[src/rtl/core_pkg.sv]
// Shared integer-core types: tag/data widths, CDB and issue bundles, RS entry layout.
package core_pkg;

   localparam int TAG_W  = 6;
   localparam int DATA_W = 32;
   localparam int INST_W = 10;

   localparam logic [TAG_W-1:0] TAG_NONE = '0;

   typedef struct packed {
      logic [INST_W-1:0] inst;
      logic [TAG_W-1:0]  dest;
      logic [DATA_W-1:0] opr1;
      logic [DATA_W-1:0] opr2;
   } rs2exe_t;

   typedef struct packed {
      logic [TAG_W-1:0]  tag;
      logic [DATA_W-1:0] value;
   } cdb_t;

   // When rdy=0 the low TAG_W bits of val hold the producer tag.
   typedef struct packed {
      logic              rdy;
      logic [DATA_W-1:0] val;
   } rs_operand_t;

   typedef struct packed {
      logic              valid;
      logic [INST_W-1:0] inst;
      logic [TAG_W-1:0]  dest;
      rs_operand_t       opr1;
      rs_operand_t       opr2;
   } rs_entry_t;

   function automatic logic tag_match(input rs_operand_t opd, input cdb_t bc);
      return !opd.rdy && (bc.tag != TAG_NONE) && (opd.val[TAG_W-1:0] == bc.tag);
   endfunction

endpackage

[src/rtl/rs_integer_if.sv]
// Dispatch / CDB / issue bundle between the integer RS and its neighbours.
interface rs_integer_if #(parameter int DEPTH = 4) ();

   logic                         flush;
   logic                         disp_valid;
   logic                         disp_ready;
   logic [core_pkg::INST_W-1:0]  disp_inst;
   logic [core_pkg::TAG_W-1:0]   disp_dest;
   logic                         disp_opr1_rdy;
   logic [core_pkg::DATA_W-1:0]  disp_opr1;
   logic                         disp_opr2_rdy;
   logic [core_pkg::DATA_W-1:0]  disp_opr2;
   core_pkg::cdb_t               cdb;
   logic                         exe_en;
   core_pkg::rs2exe_t            rs2exe;
   logic [$clog2(DEPTH+1)-1:0]   count;

   modport master (
      output flush, disp_valid, disp_inst, disp_dest,
             disp_opr1_rdy, disp_opr1, disp_opr2_rdy, disp_opr2, cdb,
      input  disp_ready, exe_en, rs2exe, count
   );

   modport slave (
      input  flush, disp_valid, disp_inst, disp_dest,
             disp_opr1_rdy, disp_opr1, disp_opr2_rdy, disp_opr2, cdb,
      output disp_ready, exe_en, rs2exe, count
   );

endinterface

[src/rtl/rs_operand_wakeup.sv]
// Per-operand CDB snoop: a pending operand whose tag matches a live broadcast becomes ready with its value.
module rs_operand_wakeup
   import core_pkg::*;
(
   input  rs_operand_t opd,
   input  cdb_t        cdb,
   output rs_operand_t nxt
);

   always_comb begin
      nxt = opd;
      if (tag_match(opd, cdb)) begin
         nxt.rdy = 1'b1;
         nxt.val = cdb.value;
      end
   end

endmodule

[src/rtl/rs_integer.sv]
// Integer reservation station: compacting age queue, CDB wakeup, oldest-ready registered issue.
// Build option CDB_WAKEUP_FORWARD_EN lets a same-cycle CDB match count as ready at select.
module rs_integer
   import core_pkg::*;
#(
   parameter int DEPTH = 4
)
(
   input  logic        clk,
   input  logic        rst_n,
   rs_integer_if.slave bus
);

   localparam int IDX_W = (DEPTH > 1) ? $clog2(DEPTH) : 1;
   localparam int CNT_W = $clog2(DEPTH + 1);

   rs_entry_t         ent_q  [DEPTH];
   rs_entry_t         ent_wk [DEPTH];
   rs_entry_t         ent_up [DEPTH];
   rs_entry_t         ent_d  [DEPTH];
   rs_operand_t       w1     [DEPTH];
   rs_operand_t       w2     [DEPTH];

   logic [DEPTH-1:0]  rdy_vec;
   logic              sel_vld;
   logic [IDX_W-1:0]  sel_idx;
   rs_entry_t         iss;
   rs2exe_t           sel_bundle;

   rs_operand_t       disp_o1_raw, disp_o2_raw;
   rs_operand_t       disp_o1, disp_o2;
   rs_entry_t         disp_ent;
   logic              disp_fire;
   int                tail;

   logic [CNT_W-1:0]  count_q, count_d;
   logic              exe_en_q;
   rs2exe_t           rs2exe_q;

   // Per-entry wakeup and the down-shifted view used for compaction.
   for (genvar g = 0; g < DEPTH; g++) begin : g_ent
      rs_operand_wakeup u_w1 (.opd(ent_q[g].opr1), .cdb(bus.cdb), .nxt(w1[g]));
      rs_operand_wakeup u_w2 (.opd(ent_q[g].opr2), .cdb(bus.cdb), .nxt(w2[g]));

      if (g < DEPTH - 1) begin : g_up
         assign ent_up[g] = ent_wk[g+1];
      end else begin : g_top
         assign ent_up[g] = '0;
      end

`ifdef CDB_WAKEUP_FORWARD_EN
      assign rdy_vec[g] = ent_wk[g].valid && ent_wk[g].opr1.rdy && ent_wk[g].opr2.rdy;
`else
      assign rdy_vec[g] = ent_q[g].valid && ent_q[g].opr1.rdy && ent_q[g].opr2.rdy;
`endif
   end

   always_comb begin
      for (int i = 0; i < DEPTH; i++) begin
         ent_wk[i]      = ent_q[i];
         ent_wk[i].opr1 = w1[i];
         ent_wk[i].opr2 = w2[i];
      end
   end

   // A dispatch landing in the same cycle as its producer's broadcast must not miss it.
   assign disp_o1_raw = '{rdy: bus.disp_opr1_rdy, val: bus.disp_opr1};
   assign disp_o2_raw = '{rdy: bus.disp_opr2_rdy, val: bus.disp_opr2};

   rs_operand_wakeup u_disp1 (.opd(disp_o1_raw), .cdb(bus.cdb), .nxt(disp_o1));
   rs_operand_wakeup u_disp2 (.opd(disp_o2_raw), .cdb(bus.cdb), .nxt(disp_o2));

   assign disp_ent = '{valid: 1'b1, inst: bus.disp_inst, dest: bus.disp_dest,
                       opr1: disp_o1, opr2: disp_o2};

   always_comb begin
      sel_vld = 1'b0;
      sel_idx = '0;
      for (int i = DEPTH - 1; i >= 0; i--) begin
         if (rdy_vec[i]) begin
            sel_vld = 1'b1;
            sel_idx = IDX_W'(i);
         end
      end
   end

   always_comb begin
`ifdef CDB_WAKEUP_FORWARD_EN
      iss = ent_wk[sel_idx];
`else
      iss = ent_q[sel_idx];
`endif
      sel_bundle = '{inst: iss.inst, dest: iss.dest, opr1: iss.opr1.val, opr2: iss.opr2.val};
   end

   assign bus.disp_ready = (count_q < CNT_W'(DEPTH));
   assign disp_fire      = bus.disp_valid && bus.disp_ready;

   // Entries at and above the issued slot slide down; a new dispatch lands at the new tail.
   always_comb begin
      tail = int'(count_q) - (sel_vld ? 1 : 0);
      for (int i = 0; i < DEPTH; i++) begin
         if (sel_vld && (i >= int'(sel_idx))) begin
            ent_d[i] = ent_up[i];
         end else begin
            ent_d[i] = ent_wk[i];
         end
         if (disp_fire && (i == tail)) begin
            ent_d[i] = disp_ent;
         end
      end
      count_d = count_q - CNT_W'(sel_vld) + CNT_W'(disp_fire);
   end

   always_ff @(posedge clk or negedge rst_n) begin
      if (!rst_n) begin
         for (int i = 0; i < DEPTH; i++) begin
            ent_q[i] <= '0;
         end
         count_q  <= '0;
         exe_en_q <= 1'b0;
         rs2exe_q <= '0;
      end else if (bus.flush) begin
         for (int i = 0; i < DEPTH; i++) begin
            ent_q[i] <= '0;
         end
         count_q  <= '0;
         exe_en_q <= 1'b0;
      end else begin
         ent_q    <= ent_d;
         count_q  <= count_d;
         exe_en_q <= sel_vld;
         if (sel_vld) begin
            rs2exe_q <= sel_bundle;
         end
      end
   end

   assign bus.exe_en = exe_en_q;
   assign bus.rs2exe = rs2exe_q;
   assign bus.count  = count_q;

endmodule

[src/flat_wrapper.sv]
// flat-port wrapper written by rule: the top's interface ports become plain ports
module rs_integer_flat import core_pkg::*;
#(
   parameter int DEPTH = 4
)
  (clk, rst_n, bus_flush, bus_disp_valid, bus_disp_inst, bus_disp_dest, bus_disp_opr1_rdy, bus_disp_opr1, bus_disp_opr2_rdy, bus_disp_opr2, bus_cdb, bus_disp_ready, bus_exe_en, bus_rs2exe, bus_count);
  rs_integer_if #(.DEPTH(DEPTH)) bus_i ();
  input  logic clk;
  input  logic rst_n;
  input wire logic [$bits(bus_i.flush)-1:0] bus_flush;
  input wire logic [$bits(bus_i.disp_valid)-1:0] bus_disp_valid;
  input wire logic [$bits(bus_i.disp_inst)-1:0] bus_disp_inst;
  input wire logic [$bits(bus_i.disp_dest)-1:0] bus_disp_dest;
  input wire logic [$bits(bus_i.disp_opr1_rdy)-1:0] bus_disp_opr1_rdy;
  input wire logic [$bits(bus_i.disp_opr1)-1:0] bus_disp_opr1;
  input wire logic [$bits(bus_i.disp_opr2_rdy)-1:0] bus_disp_opr2_rdy;
  input wire logic [$bits(bus_i.disp_opr2)-1:0] bus_disp_opr2;
  input wire logic [$bits(bus_i.cdb)-1:0] bus_cdb;
  output wire logic [$bits(bus_i.disp_ready)-1:0] bus_disp_ready;
  output wire logic [$bits(bus_i.exe_en)-1:0] bus_exe_en;
  output wire logic [$bits(bus_i.rs2exe)-1:0] bus_rs2exe;
  output wire logic [$bits(bus_i.count)-1:0] bus_count;
  assign bus_i.flush = bus_flush;
  assign bus_i.disp_valid = bus_disp_valid;
  assign bus_i.disp_inst = bus_disp_inst;
  assign bus_i.disp_dest = bus_disp_dest;
  assign bus_i.disp_opr1_rdy = bus_disp_opr1_rdy;
  assign bus_i.disp_opr1 = bus_disp_opr1;
  assign bus_i.disp_opr2_rdy = bus_disp_opr2_rdy;
  assign bus_i.disp_opr2 = bus_disp_opr2;
  assign bus_i.cdb = bus_cdb;
  assign bus_disp_ready = bus_i.disp_ready;
  assign bus_exe_en = bus_i.exe_en;
  assign bus_rs2exe = bus_i.rs2exe;
  assign bus_count = bus_i.count;
  rs_integer #(.DEPTH(DEPTH)) u_core (.clk(clk), .rst_n(rst_n), .bus(bus_i));
endmodule
[config.mk]
export PLATFORM = asap7
export DESIGN_NAME = rs_integer_flat
export DESIGN_NICKNAME = d
export VERILOG_FILES = /design/src/rtl/core_pkg.sv /design/src/rtl/rs_integer_if.sv /design/src/rtl/rs_operand_wakeup.sv /design/src/rtl/rs_integer.sv /design/src/flat_wrapper.sv
export SDC_FILE = /design/constraint.sdc
export NUM_CORES = 1
export LEC_CHECK = 0
export ABC_AREA = 1
export BUFFER_PORTS_ARGS = -buffer_cell BUFx4_ASAP7_75t_R
export CORE_ASPECT_RATIO = 1.5
export CORE_MARGIN = 0.75
export CORE_UTILIZATION = 63
export CORNER = TC
export CTS_CLUSTER_DIAMETER = 20
export DETAILED_ROUTE_END_ITERATION = 6
export HOLD_SLACK_MARGIN = 2.0
export PLACE_DENSITY = 0.86
export SLEW_MARGIN = 20
export SYNTH_ARGS = -nofsm -noshare
export SYNTH_HDL_FRONTEND = slang
export SYNTH_HIERARCHICAL = 1
export SYNTH_MINIMUM_KEEP_SIZE = 0
export SYNTH_SLANG_ARGS = --single-unit
[constraint.sdc]
# times in ps, capacitances in fF
create_clock -name clk -period 509 [get_ports clk]
set_clock_uncertainty 5 [all_clocks]
set_input_delay 152.7 -clock clk [delete_from_list [all_inputs] [get_ports clk]]
set_output_delay 152.7 -clock clk [all_outputs]
set_load 5 [all_outputs]
[asap7_excerpts/config.mk]
# From asap7/config.mk (excerpt)
# A value set with ?= is a default, which the design's own settings replace.
export DONT_USE_CELLS          = *x1p*_ASAP7* *xp*_ASAP7*
export DONT_USE_CELLS          += SDF* ICG*
export MIN_ROUTING_LAYER       ?= M2
export MIN_CLK_ROUTING_LAYER   ?= M4
export MAX_ROUTING_LAYER       ?= M7
[asap7_excerpts/tech.lef]
# From asap7/lef/asap7_tech_1x_201209.lef (excerpt)
LAYER M2
  TYPE ROUTING ;
  DIRECTION HORIZONTAL ;
  WIDTH 0.018 ;
  PITCH 0.045 0.036 ;
END M2
LAYER M3
  TYPE ROUTING ;
  DIRECTION VERTICAL ;
  PITCH 0.036 ;
  WIDTH 0.018 ;
END M3
LAYER M4
  TYPE ROUTING ;
  DIRECTION HORIZONTAL ;
  PITCH 0.048 ;
  WIDTH 0.024 ;
END M4
LAYER M5
  TYPE ROUTING ;
  DIRECTION VERTICAL ;
  PITCH 0.048 ;
  WIDTH 0.024 ;
END M5
LAYER M6
  TYPE ROUTING ;
  DIRECTION HORIZONTAL ;
  PITCH 0.064 ;
  WIDTH 0.032 ;
END M6
LAYER M7
  TYPE ROUTING ;
  DIRECTION VERTICAL ;
  PITCH 0.064 ;
  WIDTH 0.032 ;
  TYPE ROUTING ;
  DIRECTION VERTICAL ;
END M7
# From asap7/lef/asap7sc7p5t_28_R_1x_220121a.lef (excerpt)
SITE asap7sc7p5t
  CLASS CORE ;
  SIZE 0.054 BY 0.270 ;
END asap7sc7p5t
[asap7_excerpts/setRC.tcl]
# From asap7/setRC.tcl (excerpt)
# kohm/um and fF/um, for estimates until the routed wires are extracted.
set_layer_rc -layer M2 -resistance 4.62311E-02 -capacitance 1.84542E-01
set_layer_rc -layer M3 -resistance 3.63251E-02 -capacitance 1.53955E-01
set_layer_rc -layer M4 -resistance 2.03083E-02 -capacitance 1.89434E-01
set_layer_rc -layer M5 -resistance 1.93005E-02 -capacitance 1.71593E-01
set_layer_rc -layer M6 -resistance 1.18619E-02 -capacitance 1.76146E-01
set_layer_rc -layer M7 -resistance 1.25311E-02 -capacitance 1.47030E-01
set_wire_rc -signal -resistance 3.23151E-02 -capacitance 1.73323E-01
set_wire_rc -clock -resistance 5.13971E-02 -capacitance 1.44549E-01
[asap7_excerpts/cells.lib]
/* Excerpt of the cell library that the flow read, with its values unchanged. Cells: for some kinds
   of gate, the type with the most total area after synthesis of the first run. It also covers part
   of the worst setup path after synthesis of the first run. Delay tables are given for some arcs of
   that path, cut to the rows and columns near its slews and loads. Units and nominal conditions,
   the same in each file, are given once. Everything else is left out. */
/* asap7/lib/NLDM/asap7sc7p5t_AO_RVT_TT_nldm_211120.lib.gz */
library (asap7sc7p5t_AO_RVT_TT_nldm_211120) {
  delay_model : table_lookup;
  capacitive_load_unit (1,ff);
  leakage_power_unit : "1pW";
  time_unit : "1ps";
  voltage_unit : "1V";
  nom_temperature : 25;
  nom_voltage : 0.7;
  operating_conditions (PVT_0P7V_25C) {
    process : 1;
    temperature : 25;
    voltage : 0.7;
  }
  cell (AO21x1_ASAP7_75t_R) {
    area : 0.08748;
    leakage_power () {
      value : 121.333;
    }
    pin (Y) {
      direction : output;
      function : "(A1 * A2) + (B)";
    }
    pin (A1) {
      direction : input;
      capacitance : 0.556025;
    }
    pin (A2) {
      direction : input;
      capacitance : 0.57002;
    }
    pin (B) {
      direction : input;
      capacitance : 0.570737;
    }
  }
}
/* asap7/lib/NLDM/asap7sc7p5t_INVBUF_RVT_TT_nldm_220122.lib.gz */
library (asap7sc7p5t_INVBUF_RVT_TT_nldm_211120) {
  lu_table_template (delay_template_7x7_x1) {
    variable_1 : input_net_transition;
    variable_2 : total_output_net_capacitance;
  }
  cell (BUFx6f_ASAP7_75t_R) {
    area : 0.1458;
    pin (Y) {
      direction : output;
      function : "A";
      timing () {
        related_pin : "A";
        timing_sense : positive_unate;
        timing_type : combinational;
        cell_rise (delay_template_7x7_x1) {
          index_1 ("20, 40");
          index_2 ("5.76, 11.52");
          values ( \
            "22.1322, 26.3731", \
            "27.1907, 31.4782" \
          );
        }
      }
    }
    pin (A) {
      direction : input;
      capacitance : 1.20287;
    }
  }
  cell (INVx1_ASAP7_75t_R) {
    area : 0.04374;
    pin (Y) {
      direction : output;
      function : "!A";
      timing () {
        related_pin : "A";
        timing_sense : negative_unate;
        timing_type : combinational;
        cell_fall (delay_template_7x7_x1) {
          index_1 ("10, 20, 40");
          index_2 ("0.72, 1.44, 2.88");
          values ( \
            "7.71302, 10.1596, 14.8368", \
            "10.1061, 13.3743, 18.4017", \
            "13.269, 17.8226, 24.5832" \
          );
        }
      }
    }
    pin (A) {
      direction : input;
      capacitance : 0.619928;
    }
  }
}
/* asap7/lib/NLDM/asap7sc7p5t_OA_RVT_TT_nldm_211120.lib.gz */
library (asap7sc7p5t_OA_RVT_TT_nldm_211120) {
  cell (OAI21x1_ASAP7_75t_R) {
    area : 0.11664;
    leakage_power () {
      value : 140.085;
    }
    pin (Y) {
      direction : output;
      function : "(!A1 * !A2) + (!B)";
    }
    pin (A1) {
      direction : input;
      capacitance : 1.1124;
    }
    pin (A2) {
      direction : input;
      capacitance : 0.952497;
    }
    pin (B) {
      direction : input;
      capacitance : 1.25069;
    }
  }
}
/* asap7/lib/NLDM/asap7sc7p5t_SEQ_RVT_TT_nldm_220123.lib */
library (asap7sc7p5t_SEQ_RVT_TT_nldm_220123) {
  cell (DFFASRHQNx1_ASAP7_75t_R) {
    area : 0.37908;
    leakage_power () {
      value : 288.555;
    }
    pin (QN) {
      direction : output;
      function : "IQN";
    }
    pin (CLK) {
      direction : input;
      capacitance : 0.462899;
    }
    pin (D) {
      direction : input;
      capacitance : 0.561679;
    }
    pin (RESETN) {
      direction : input;
      capacitance : 0.73979;
    }
    pin (SETN) {
      direction : input;
      capacitance : 1.07945;
    }
    ff (IQN,IQNN) {
      clear : "!SETN";
      clocked_on : "CLK";
      next_state : "!D";
      preset : "!RESETN";
    }
  }
}
/* asap7/lib/NLDM/asap7sc7p5t_SIMPLE_RVT_TT_nldm_211120.lib.gz */
library (asap7sc7p5t_SIMPLE_RVT_TT_nldm_211120) {
  lu_table_template (delay_template_7x7_x1) {
    variable_1 : input_net_transition;
    variable_2 : total_output_net_capacitance;
  }
  cell (AND2x2_ASAP7_75t_R) {
    area : 0.08748;
    pin (Y) {
      direction : output;
      function : "(A * B)";
      timing () {
        related_pin : "A";
        timing_sense : positive_unate;
        timing_type : combinational;
        cell_rise (delay_template_7x7_x1) {
          index_1 ("5, 10");
          index_2 ("1.44, 2.88, 5.76, 11.52");
          values ( \
            "19.6216, 23.2398, 29.5261, 41.2692", \
            "20.8447, 24.452, 30.7625, 42.4974" \
          );
        }
      }
    }
    pin (A) {
      direction : input;
      capacitance : 0.483326;
    }
    pin (B) {
      direction : input;
      capacitance : 0.526322;
    }
  }
  cell (NAND2x1_ASAP7_75t_R) {
    area : 0.08748;
    pin (Y) {
      direction : output;
      function : "(!A) + (!B)";
      timing () {
        related_pin : "B";
        timing_sense : negative_unate;
        timing_type : combinational;
        cell_fall (delay_template_7x7_x1) {
          index_1 ("10, 20");
          index_2 ("0.72, 1.44");
          values ( \
            "8.14373, 10.2745", \
            "10.2158, 13.1088" \
          );
        }
      }
    }
    pin (A) {
      direction : input;
      capacitance : 0.990183;
    }
    pin (B) {
      direction : input;
      capacitance : 0.990331;
    }
  }
  cell (NAND2x2_ASAP7_75t_R) {
    area : 0.1458;
    leakage_power () {
      value : 182.471;
    }
    pin (Y) {
      direction : output;
      function : "(!A) + (!B)";
    }
    pin (A) {
      direction : input;
      capacitance : 1.92205;
    }
    pin (B) {
      direction : input;
      capacitance : 2.03952;
    }
  }
  cell (NOR2x2_ASAP7_75t_R) {
    area : 0.1458;
    pin (Y) {
      direction : output;
      function : "(!A * !B)";
      timing () {
        related_pin : "B";
        timing_sense : negative_unate;
        timing_type : combinational;
        cell_rise (delay_template_7x7_x1) {
          index_1 ("20, 40");
          index_2 ("5.76, 11.52");
          values ( \
            "21.7877, 33.1574", \
            "27.949, 39.6375" \
          );
        }
      }
    }
    pin (A) {
      direction : input;
      capacitance : 1.93079;
    }
    pin (B) {
      direction : input;
      capacitance : 2.05083;
    }
  }
}
The excerpt's cells in the synthesized netlist of the first run
{"lib_cell": "DFFASRHQNx1", "count": 416, "area_um2": 157.697}
{"lib_cell": "OAI21x1", "count": 531, "area_um2": 61.936}
{"lib_cell": "NAND2x2", "count": 345, "area_um2": 50.301}
{"lib_cell": "AO21x1", "count": 461, "area_um2": 40.328}
{"lib_cell": "INVx1", "count": 585, "area_um2": 25.588}
{"lib_cell": "NAND2x1", "count": 286, "area_um2": 25.019}
{"lib_cell": "BUFx6f", "count": 54, "area_um2": 7.873}
{"lib_cell": "AND2x2", "count": 34, "area_um2": 2.974}
{"lib_cell": "NOR2x2", "count": 12, "area_um2": 1.750}
{"lib_cell": "types not in the excerpt (23)", "count": 1836, "area_um2": 225.830}
{"lib_cell": "all cells", "count": 4560, "area_um2": 599.296}

Slew, load and delay along the worst setup path after synthesis of the first run
OpenSTA, ideal clock, no wires.
{"block": "synth_path_start", "kind": "input to register", "port_arrival_ps": 152.7}
{"lib_cell": "AND2x2", "pins": "A to Y", "edge_in_out": "rise to rise", "input_transition_ps": 0.0, "fanout": 5, "load_fF": 3.98, "arc_delay_ps": 24.4}
{"lib_cell": "INVx1", "pins": "A to Y", "edge_in_out": "rise to fall", "input_transition_ps": 24.2, "fanout": 1, "load_fF": 1.13, "arc_delay_ps": 12.8}
{"lib_cell": "AOI21x1", "pins": "B to Y", "edge_in_out": "fall to rise", "input_transition_ps": 13.7, "fanout": 2, "load_fF": 1.83, "arc_delay_ps": 17.4}
{"lib_cell": "INVx1", "pins": "A to Y", "edge_in_out": "rise to fall", "input_transition_ps": 26.4, "fanout": 2, "load_fF": 2.58, "arc_delay_ps": 19.2}
{"lib_cell": "NOR2x2", "pins": "B to Y", "edge_in_out": "fall to rise", "input_transition_ps": 22.7, "fanout": 9, "load_fF": 9.32, "arc_delay_ps": 29.7}
{"lib_cell": "NAND2x2", "pins": "B to Y", "edge_in_out": "rise to fall", "input_transition_ps": 45.9, "fanout": 2, "load_fF": 1.82, "arc_delay_ps": 14.6}
{"lib_cell": "INVx2", "pins": "A to Y", "edge_in_out": "fall to rise", "input_transition_ps": 17.1, "fanout": 4, "load_fF": 3.74, "arc_delay_ps": 15.5}
{"lib_cell": "BUFx3", "pins": "A to Y", "edge_in_out": "rise to rise", "input_transition_ps": 19.9, "fanout": 10, "load_fF": 10.74, "arc_delay_ps": 33.7}
{"lib_cell": "BUFx6f", "pins": "A to Y", "edge_in_out": "rise to rise", "input_transition_ps": 35.4, "fanout": 10, "load_fF": 9.89, "arc_delay_ps": 29.1}
{"lib_cell": "NAND2x1", "pins": "B to Y", "edge_in_out": "rise to fall", "input_transition_ps": 19.3, "fanout": 1, "load_fF": 0.96, "arc_delay_ps": 11.0}
{"lib_cell": "AOI21x1", "pins": "A2 to Y", "edge_in_out": "fall to rise", "input_transition_ps": 12.6, "fanout": 1, "load_fF": 0.56, "arc_delay_ps": 11.6}
{"block": "synth_capture", "arrival_time_ps": 371.8, "required_ps": 475.5, "setup_slack_ps": 103.7}

==> results.sh, run 1 <==
export IMPL_clock_sinks=416
export IMPL_synthToLayoutAreaGrowth_pct=6.97
export IMPL_startpoint_type="flop"
export IMPL_yosysTopAreaCell="DFFASRHQNx1"
export IMPL_cts_setup_buffers=0
export IMPL_place_congestion=0.618
export IMPL_routedWlPerCell_um=2.88
export IMPL_cts_root_buf="BUFx8"
export IMPL_syn_area_per_cell_um2=0.131
export IMPL_relSlewSlack_pct=18.8
export IMPL_htree_levels=1
export IMPL_peakVddDrop_v=0.00265
export IMPL_fp_dieH_um=39.3
export IMPL_drcViolationCount=0
export IMPL_clockBufferDepth=3
export IMPL_worstMarginPinSlew_ps=260
export IMPL_synthFlopType="DFFASRHQNx1"
export IMPL_synthesis_area_um2=599
export IMPL_core_um2=944
export IMPL_cts_tree="built"
export IMPL_holdWs_ps=47.7
export IMPL_antenna_left=0
export IMPL_nNetsFinal=5153
export IMPL_ys_async_sr_fraction_pct=100
export IMPL_clkTransAtPathRegs_ps=18
export IMPL_fp_row_count=139
export IMPL_die_w_um=26.7
export IMPL_start_util_pct=63.5
export IMPL_vias=43745
export IMPL_fmax_mhz=2120
export IMPL_critPathKind="flop to flop"
export IMPL_cts_buffers=23
export IMPL_status="complete, no violations"
export IMPL_grt_first_pass_wirelength_mm=23.0
export IMPL_rsz0062_at_grt="no"
export IMPL_p_leak_uw=0.530
export IMPL_period_minus_slack_ps=472
export IMPL_hold_viol=0
export IMPL_crit_fanout=50
export IMPL_ys_warn_count=43
export IMPL_post_route_util_pct=67.9
export IMPL_grt_remaining_overflow=0
export IMPL_cts_resized=0
export IMPL_power_density_nw_per_um2=5700
export IMPL_diodes=0
export IMPL_worstHoldPathType="input port to async pin"
export IMPL_fin_crit_sh_pct=92.6
export IMPL_cts_hold_buf=0
export IMPL_ys_seq_elements=416
export IMPL_end_kind="flop"
export IMPL_drv_cap=0
export IMPL_routed_wl_mm=15.5
export IMPL_drv_slew=0
export IMPL_finalSetupTns_ps=0
export IMPL_ys_types=32
export IMPL_fin_cells=5393
export IMPL_syn_inst=4560
export IMPL_clk_latency_ps=101
export IMPL_crit_arrival_ps=536
export IMPL_drive_gt1_share_pct=22.0
export IMPL_place_inst=5348
export IMPL_setup_viol=0
export IMPL_synth_common_cells="INVx1 (585), OAI21x1 (531), AO21x1 (461)"
export IMPL_synthTopCellsByArea="DFFASRHQNx1 (26%), OAI21x1 (10%), NAND2x2 (8.4%)"
export IMPL_grt_max_degree=151
export IMPL_boundaryPins=209
export IMPL_grt_pass1_vias=40149
export IMPL_portBuffers=208
export IMPL_crit_required_ps=574
export IMPL_drtIter0Drc=779
export IMPL_yosysMostFrequentCell="INVx1"
export IMPL_drt_pre_antenna_iters=5
export IMPL_synth_top_cell_area_share_pct=26.3
export IMPL_ys_seq_area_share_pct=26.3
export IMPL_via_per_inst=8.11
export IMPL_dieArea_um2=1050
export IMPL_grt_usage_pct=17.7
export IMPL_place_hpwl_mm=10.5
## power breakdown
group | total, µW | internal (µW) | switching [µW]
combinational | 1890 | 680 | 1210
sequential | 1040 | 953 | 84.8
clock | 728 | 353 | 376
total | 3660 | 1990 | 1670
## through the flow
| step | area [µm²] | worst slack [ps] | power (µW) |
|---|---|---|---|
| after floorplan | 617 | 104 | 2530 |
| after detailed placement | 630 | 7.35 | 2930 |
| final | 641 | 37.4 | 3660 |
| after CTS | 640 | 48.8 | 3640 |
| after global routing | 641 | 24.3 | 3750 |
| after global placement | 630 | 14.8 | 2910 |
## cell usage in the layout (no fill, tap or decap), drive strengths merged
cell,instances
AND2,34
AND3,144
AO21,471
AO32,1
AOI21,345
BUF,444
DFFASRHQN,416
FA,1
INV,609
NAND2,631
NAND3,356
NOR2,417
NOR3,16
OA21,134
OAI21,531
OR3,1
OR4,16
TIEHI,416
XNOR2,61
XOR2,1
## path summary, 6_finish.rpt
path,from,endpoint,slack [ps],cells past startpoint
worst max-delay path,u_core/ent_q[248]$_DFFE_PN0P_,u_core/ent_q[26]$_DFF_PN0_,37,11
worst max register to register,u_core/ent_q[248]$_DFFE_PN0P_,u_core/ent_q[26]$_DFF_PN0_,37,11
worst min register to register,u_core/ent_q[284]$_DFF_PN0_,u_core/bus.rs2exe[34]$_DFFE_PN0P_,64,2
min in group clk,u_core/ent_q[284]$_DFF_PN0_,u_core/bus.rs2exe[34]$_DFFE_PN0P_,64,2
max in group asynchronous,rst_n,u_core/ent_q[211]$_DFF_PN0_,315,2
worst min-delay path,rst_n,u_core/bus.rs2exe[12]$_DFFE_PN0P_,48,1
## cells by family after synthesis
logic type                 synth area share, %
xor gates and xnor gates                  1.81
and+or+nand+nor                           33.8
AOI/OAI and AO/OA                         26.3
adders and majority gates               0.0341
DFF                                       26.3
other                                  0.00730
buffers and inverters                     11.8
## worst max-delay path: stages, from the launching register on
cell	delay, ps
DFFASRHQNx1	78
NOR2x1	28
NAND2x2	46
NAND2x2	27
OAI21x1	34
AOI21x1	23
INVx1	24
NOR2x2	18
NAND2x2	19
BUFx6f	57
NAND2x1	24
AOI21x1	16
## area by class of cell
class,count,area [µm²]
inverter,599,26.7
tap,348,10.1
clock buffer,32,8.33
timing repair buffer,412,48.0
sequential,416,158
multi-input combinational,3160,371
fill,4684,303
clock inverter,10,0.962
tie,416,18.2
## flip-flops by register name, indices dropped and copies added (netlist names)
signal,flops
u_core/bus.count,3
u_core/bus.exe_en,1
u_core/ent_q,332
u_core/bus.rs2exe,80
## layer usage
metal / global-route usage, % / routed length, µm
M7: 0 / 0
M6: 0 / 8
M5: 4.72 / 680
M4: 3.48 / 2360
M3: 40.0 / 8320
M2: 37.5 / 4150
Power figures use the tool's default switching activity.
==> run 2: changes to the inputs <==
ABC_AREA = 0   (was 1)
CTS_BUF_LIST = BUFx8_ASAP7_75t_R   (was not set)
PLACE_DENSITY = 0.87   (was 0.86)
==> run 2 against run 1 <==
  * Synthesized cell count decreased by 22%
  * Power increased by 5.7%
  * Combinational power increased by 3%
  * Via count decreased by 12%
  * Die area decreased by 23%
  * Clock power increased by 6.3%
  * Hold slack improved by 6.9 ps
  * Non-clock buffer count decreased by 74
  * Design area decreased by 22%
  * Critical endpoint is now u_core/bus.rs2exe[24]$_DFFE_PN0P_
  * Largest cell class unchanged
  * Largest power group unchanged
==> results.sh, run 2 <==
export IMPL_finalSetupTns_ps=0
export IMPL_antenna_left=0
export IMPL_crit_path_start="u_core/ent_q[281]$_DFF_PN0_"
export IMPL_yosysMostFrequentCell="DFFASRHQNx1"
export IMPL_startpoint_type="flop"
export IMPL_via_per_inst=9.08
export IMPL_routedWlPerCell_um=3.22
export IMPL_r2r_start="u_core/ent_q[281]$_DFF_PN0_"
export IMPL_synth_comb_area_leader="compound AO/OA/AOI/OAI gates"
export IMPL_rsz0062_at_grt="no"
export IMPL_place_hpwl_mm=8.16
export IMPL_fp_dieH_um=34.5
export IMPL_worstHoldPathType="input port to async pin"
export IMPL_start_util_pct=63.8
export IMPL_crit_fanout=31
export IMPL_clkTransAtPathRegs_ps=17
export IMPL_yosysTopAreaCell="DFFASRHQNx1"
export IMPL_nNetsFinal=4110
export IMPL_synthFlopType="DFFASRHQNx1"
export IMPL_die_w_um=23.5
export IMPL_drv_cap=0
export IMPL_relSlewSlack_pct=21.3
export IMPL_holdWs_ps=54.7
export IMPL_cts_setup_buffers=0
export IMPL_hold_viol=0
export IMPL_cts_resized=0
export IMPL_crit_required_ps=589
export IMPL_fillers=3794
export IMPL_fp_row_count=121
export IMPL_synth_common_cells="DFFASRHQNx1 (416), INVx1 (411), AO21x2 (310)"
export IMPL_clk_latency_ps=95
export IMPL_grt_usage_pct=19.8
export IMPL_final_cell_mix="INVx1 (424), DFFASRHQNx1 (416), TIEHIx1 (416), AO21x2 (313), OR2x2 (281)"
export IMPL_r2r_cells=5
export IMPL_p_leak_uw=0.460
export IMPL_synthXorXnorAreaFrac_pct=1.96
export IMPL_drive_gt1_share_pct=51.3
export IMPL_cts_root_buf="BUFx8"
export IMPL_clock_sinks=416
export IMPL_drtIter0Drc=1392
export IMPL_grt_remaining_overflow=0
export IMPL_path_buf_inv=2
export IMPL_cts_hold_buf=0
export IMPL_htree_levels=2
export IMPL_status="complete, no violations"
export IMPL_largest_reg_flops=332
export IMPL_worstMarginPinSlew_ps=252
export IMPL_portBuffers=208
export IMPL_ys_seq_area_share_pct=34.5
export IMPL_worstReg2RegEnd="u_core/bus.rs2exe[24]$_DFFE_PN0P_"
export IMPL_reg2reg_slack_ps=93
export IMPL_crit_path_top_delay_cell="INVx4"
export IMPL_period_minus_slack_ps=416
export IMPL_max_stage_delay_ps=80
export IMPL_synthTopCellsByArea="DFFASRHQNx1 (35%), AND4x2 (7.2%), AO21x2 (6.9%)"
export IMPL_ys_async_sr_fraction_pct=100
export IMPL_cp_depth=5
export IMPL_boundaryPins=209
export IMPL_ys_types=37
export IMPL_power_uw=3860
export IMPL_ys_warn_count=43
export IMPL_clockBufferDepth=3
export IMPL_routed_wl_mm=13.7
export IMPL_setup_viol=0
export IMPL_power_density_nw_per_um2=7740
export IMPL_syn_inst=3550
export IMPL_layout_commonest_cell="INVx1"
export IMPL_place_congestion=0.619
export IMPL_crit_end="u_core/bus.rs2exe[24]$_DFFE_PN0P_"
export IMPL_path_delay_family="compound AO/OA/AOI/OAI gates"
export IMPL_drv_slew=0
export IMPL_diodes=0
export IMPL_ys_seq_elements=416
export IMPL_synthToLayoutAreaGrowth_pct=9.24
export IMPL_grt_first_pass_wirelength_mm=19.9
export IMPL_largest_register="u_core/ent_q"
export IMPL_vias=38708
export IMPL_grt_max_degree=147
export IMPL_crit_arrival_ps=496
export IMPL_synth_compound_area_share_pct=27.2
export IMPL_fmax_mhz=2400
export IMPL_syn_area_per_cell_um2=0.129
export IMPL_synth_adder_area_share_pct=0.0447
export IMPL_dieArea_um2=809
export IMPL_grt_pass1_vias=34560
export IMPL_synthesis_area_um2=457
export IMPL_end_kind="flop"
export IMPL_fin_crit_sh_pct=81.8
export IMPL_core_um2=716
export IMPL_drcViolationCount=0
export IMPL_cts_buffers=48
export IMPL_cts_tree="built"
export IMPL_peakVddDrop_v=0.00521
export IMPL_drt_pre_antenna_iters=6
export IMPL_synth_top_cell_area_share_pct=34.5
export IMPL_path_cells="OA33x2 > AO21x2 > INVx4 > BUFx6f > AOI21x1"
export IMPL_synth_simple_area_share_pct=25.4
export IMPL_critPathKind="flop to flop"
## run 2: cell families (layout without fill, tap and decap cells)
group                      after synthesis  count (layout)
and+or+nand+nor                       1191            1191
AOI/OAI and AO/OA                     1107            1107
buffers and inverters                  780             835
DFF                                    416             416
xor gates and xnor gates                54              54
adders and majority gates                1               1
other                                    1             416
## run 2: metal layers
metal	wire [µm]	track usage, %
M7	3	0
M2	3400	41.8
M6	13	0
M5	817	7.31
M4	2750	6.61
M3	6730	41.5
## run 2: final cells by class
class / instances / area, µm² / area share [%]
Tap cell: 242 / 7.06 / 1.41
Tie cell: 416 / 18.2 / 3.65
Timing Repair Buffer: 338 / 37.0 / 7.41
Inverter: 412 / 18.1 / 3.63
Sequential cell: 416 / 158 / 31.6
Multi-Input combinational cell: 2353 / 249 / 49.9
Clock buffer: 59 / 10.3 / 2.07
Clock inverter: 26 / 1.49 / 0.298
## run 2: worst min-delay path by stage
stage,end,slack [ps],cells past startpoint
4_1_cts,u_core/bus.rs2exe[9]$_DFFE_PN0P_,56,1
3_3_place_gp,u_core/ent_q[82]$_DFFE_PN0P_,64,1
3_5_place_dp,u_core/ent_q[82]$_DFFE_PN0P_,64,1
6_report,u_core/bus.rs2exe[9]$_DFFE_PN0P_,55,1
5_1_grt,u_core/bus.rs2exe[14]$_DFFE_PN0P_,54,1
2_1_floorplan,u_core/ent_q[82]$_DFFE_PN0P_,58,1
## run 2: per-stage QoR
step	util, %	setup WS, ps	instances	cell area [µm²]
global route	69.6	82.4	4262	499
global placement	68.0	18.5	4177	487
floorplan	-	95.0	3965	475
detailed placement	68.0	16.7	4177	487
finish	69.6	92.6	4262	499
CTS	69.6	97.6	4262	499
## run 2: power by group
group | internal [µW] | total (µW) | switching [µW]
logic | 1010 | 1940 | 929
registers | 1020 | 1150 | 128
clock network | 404 | 774 | 370
total | 2430 | 3860 | 1430
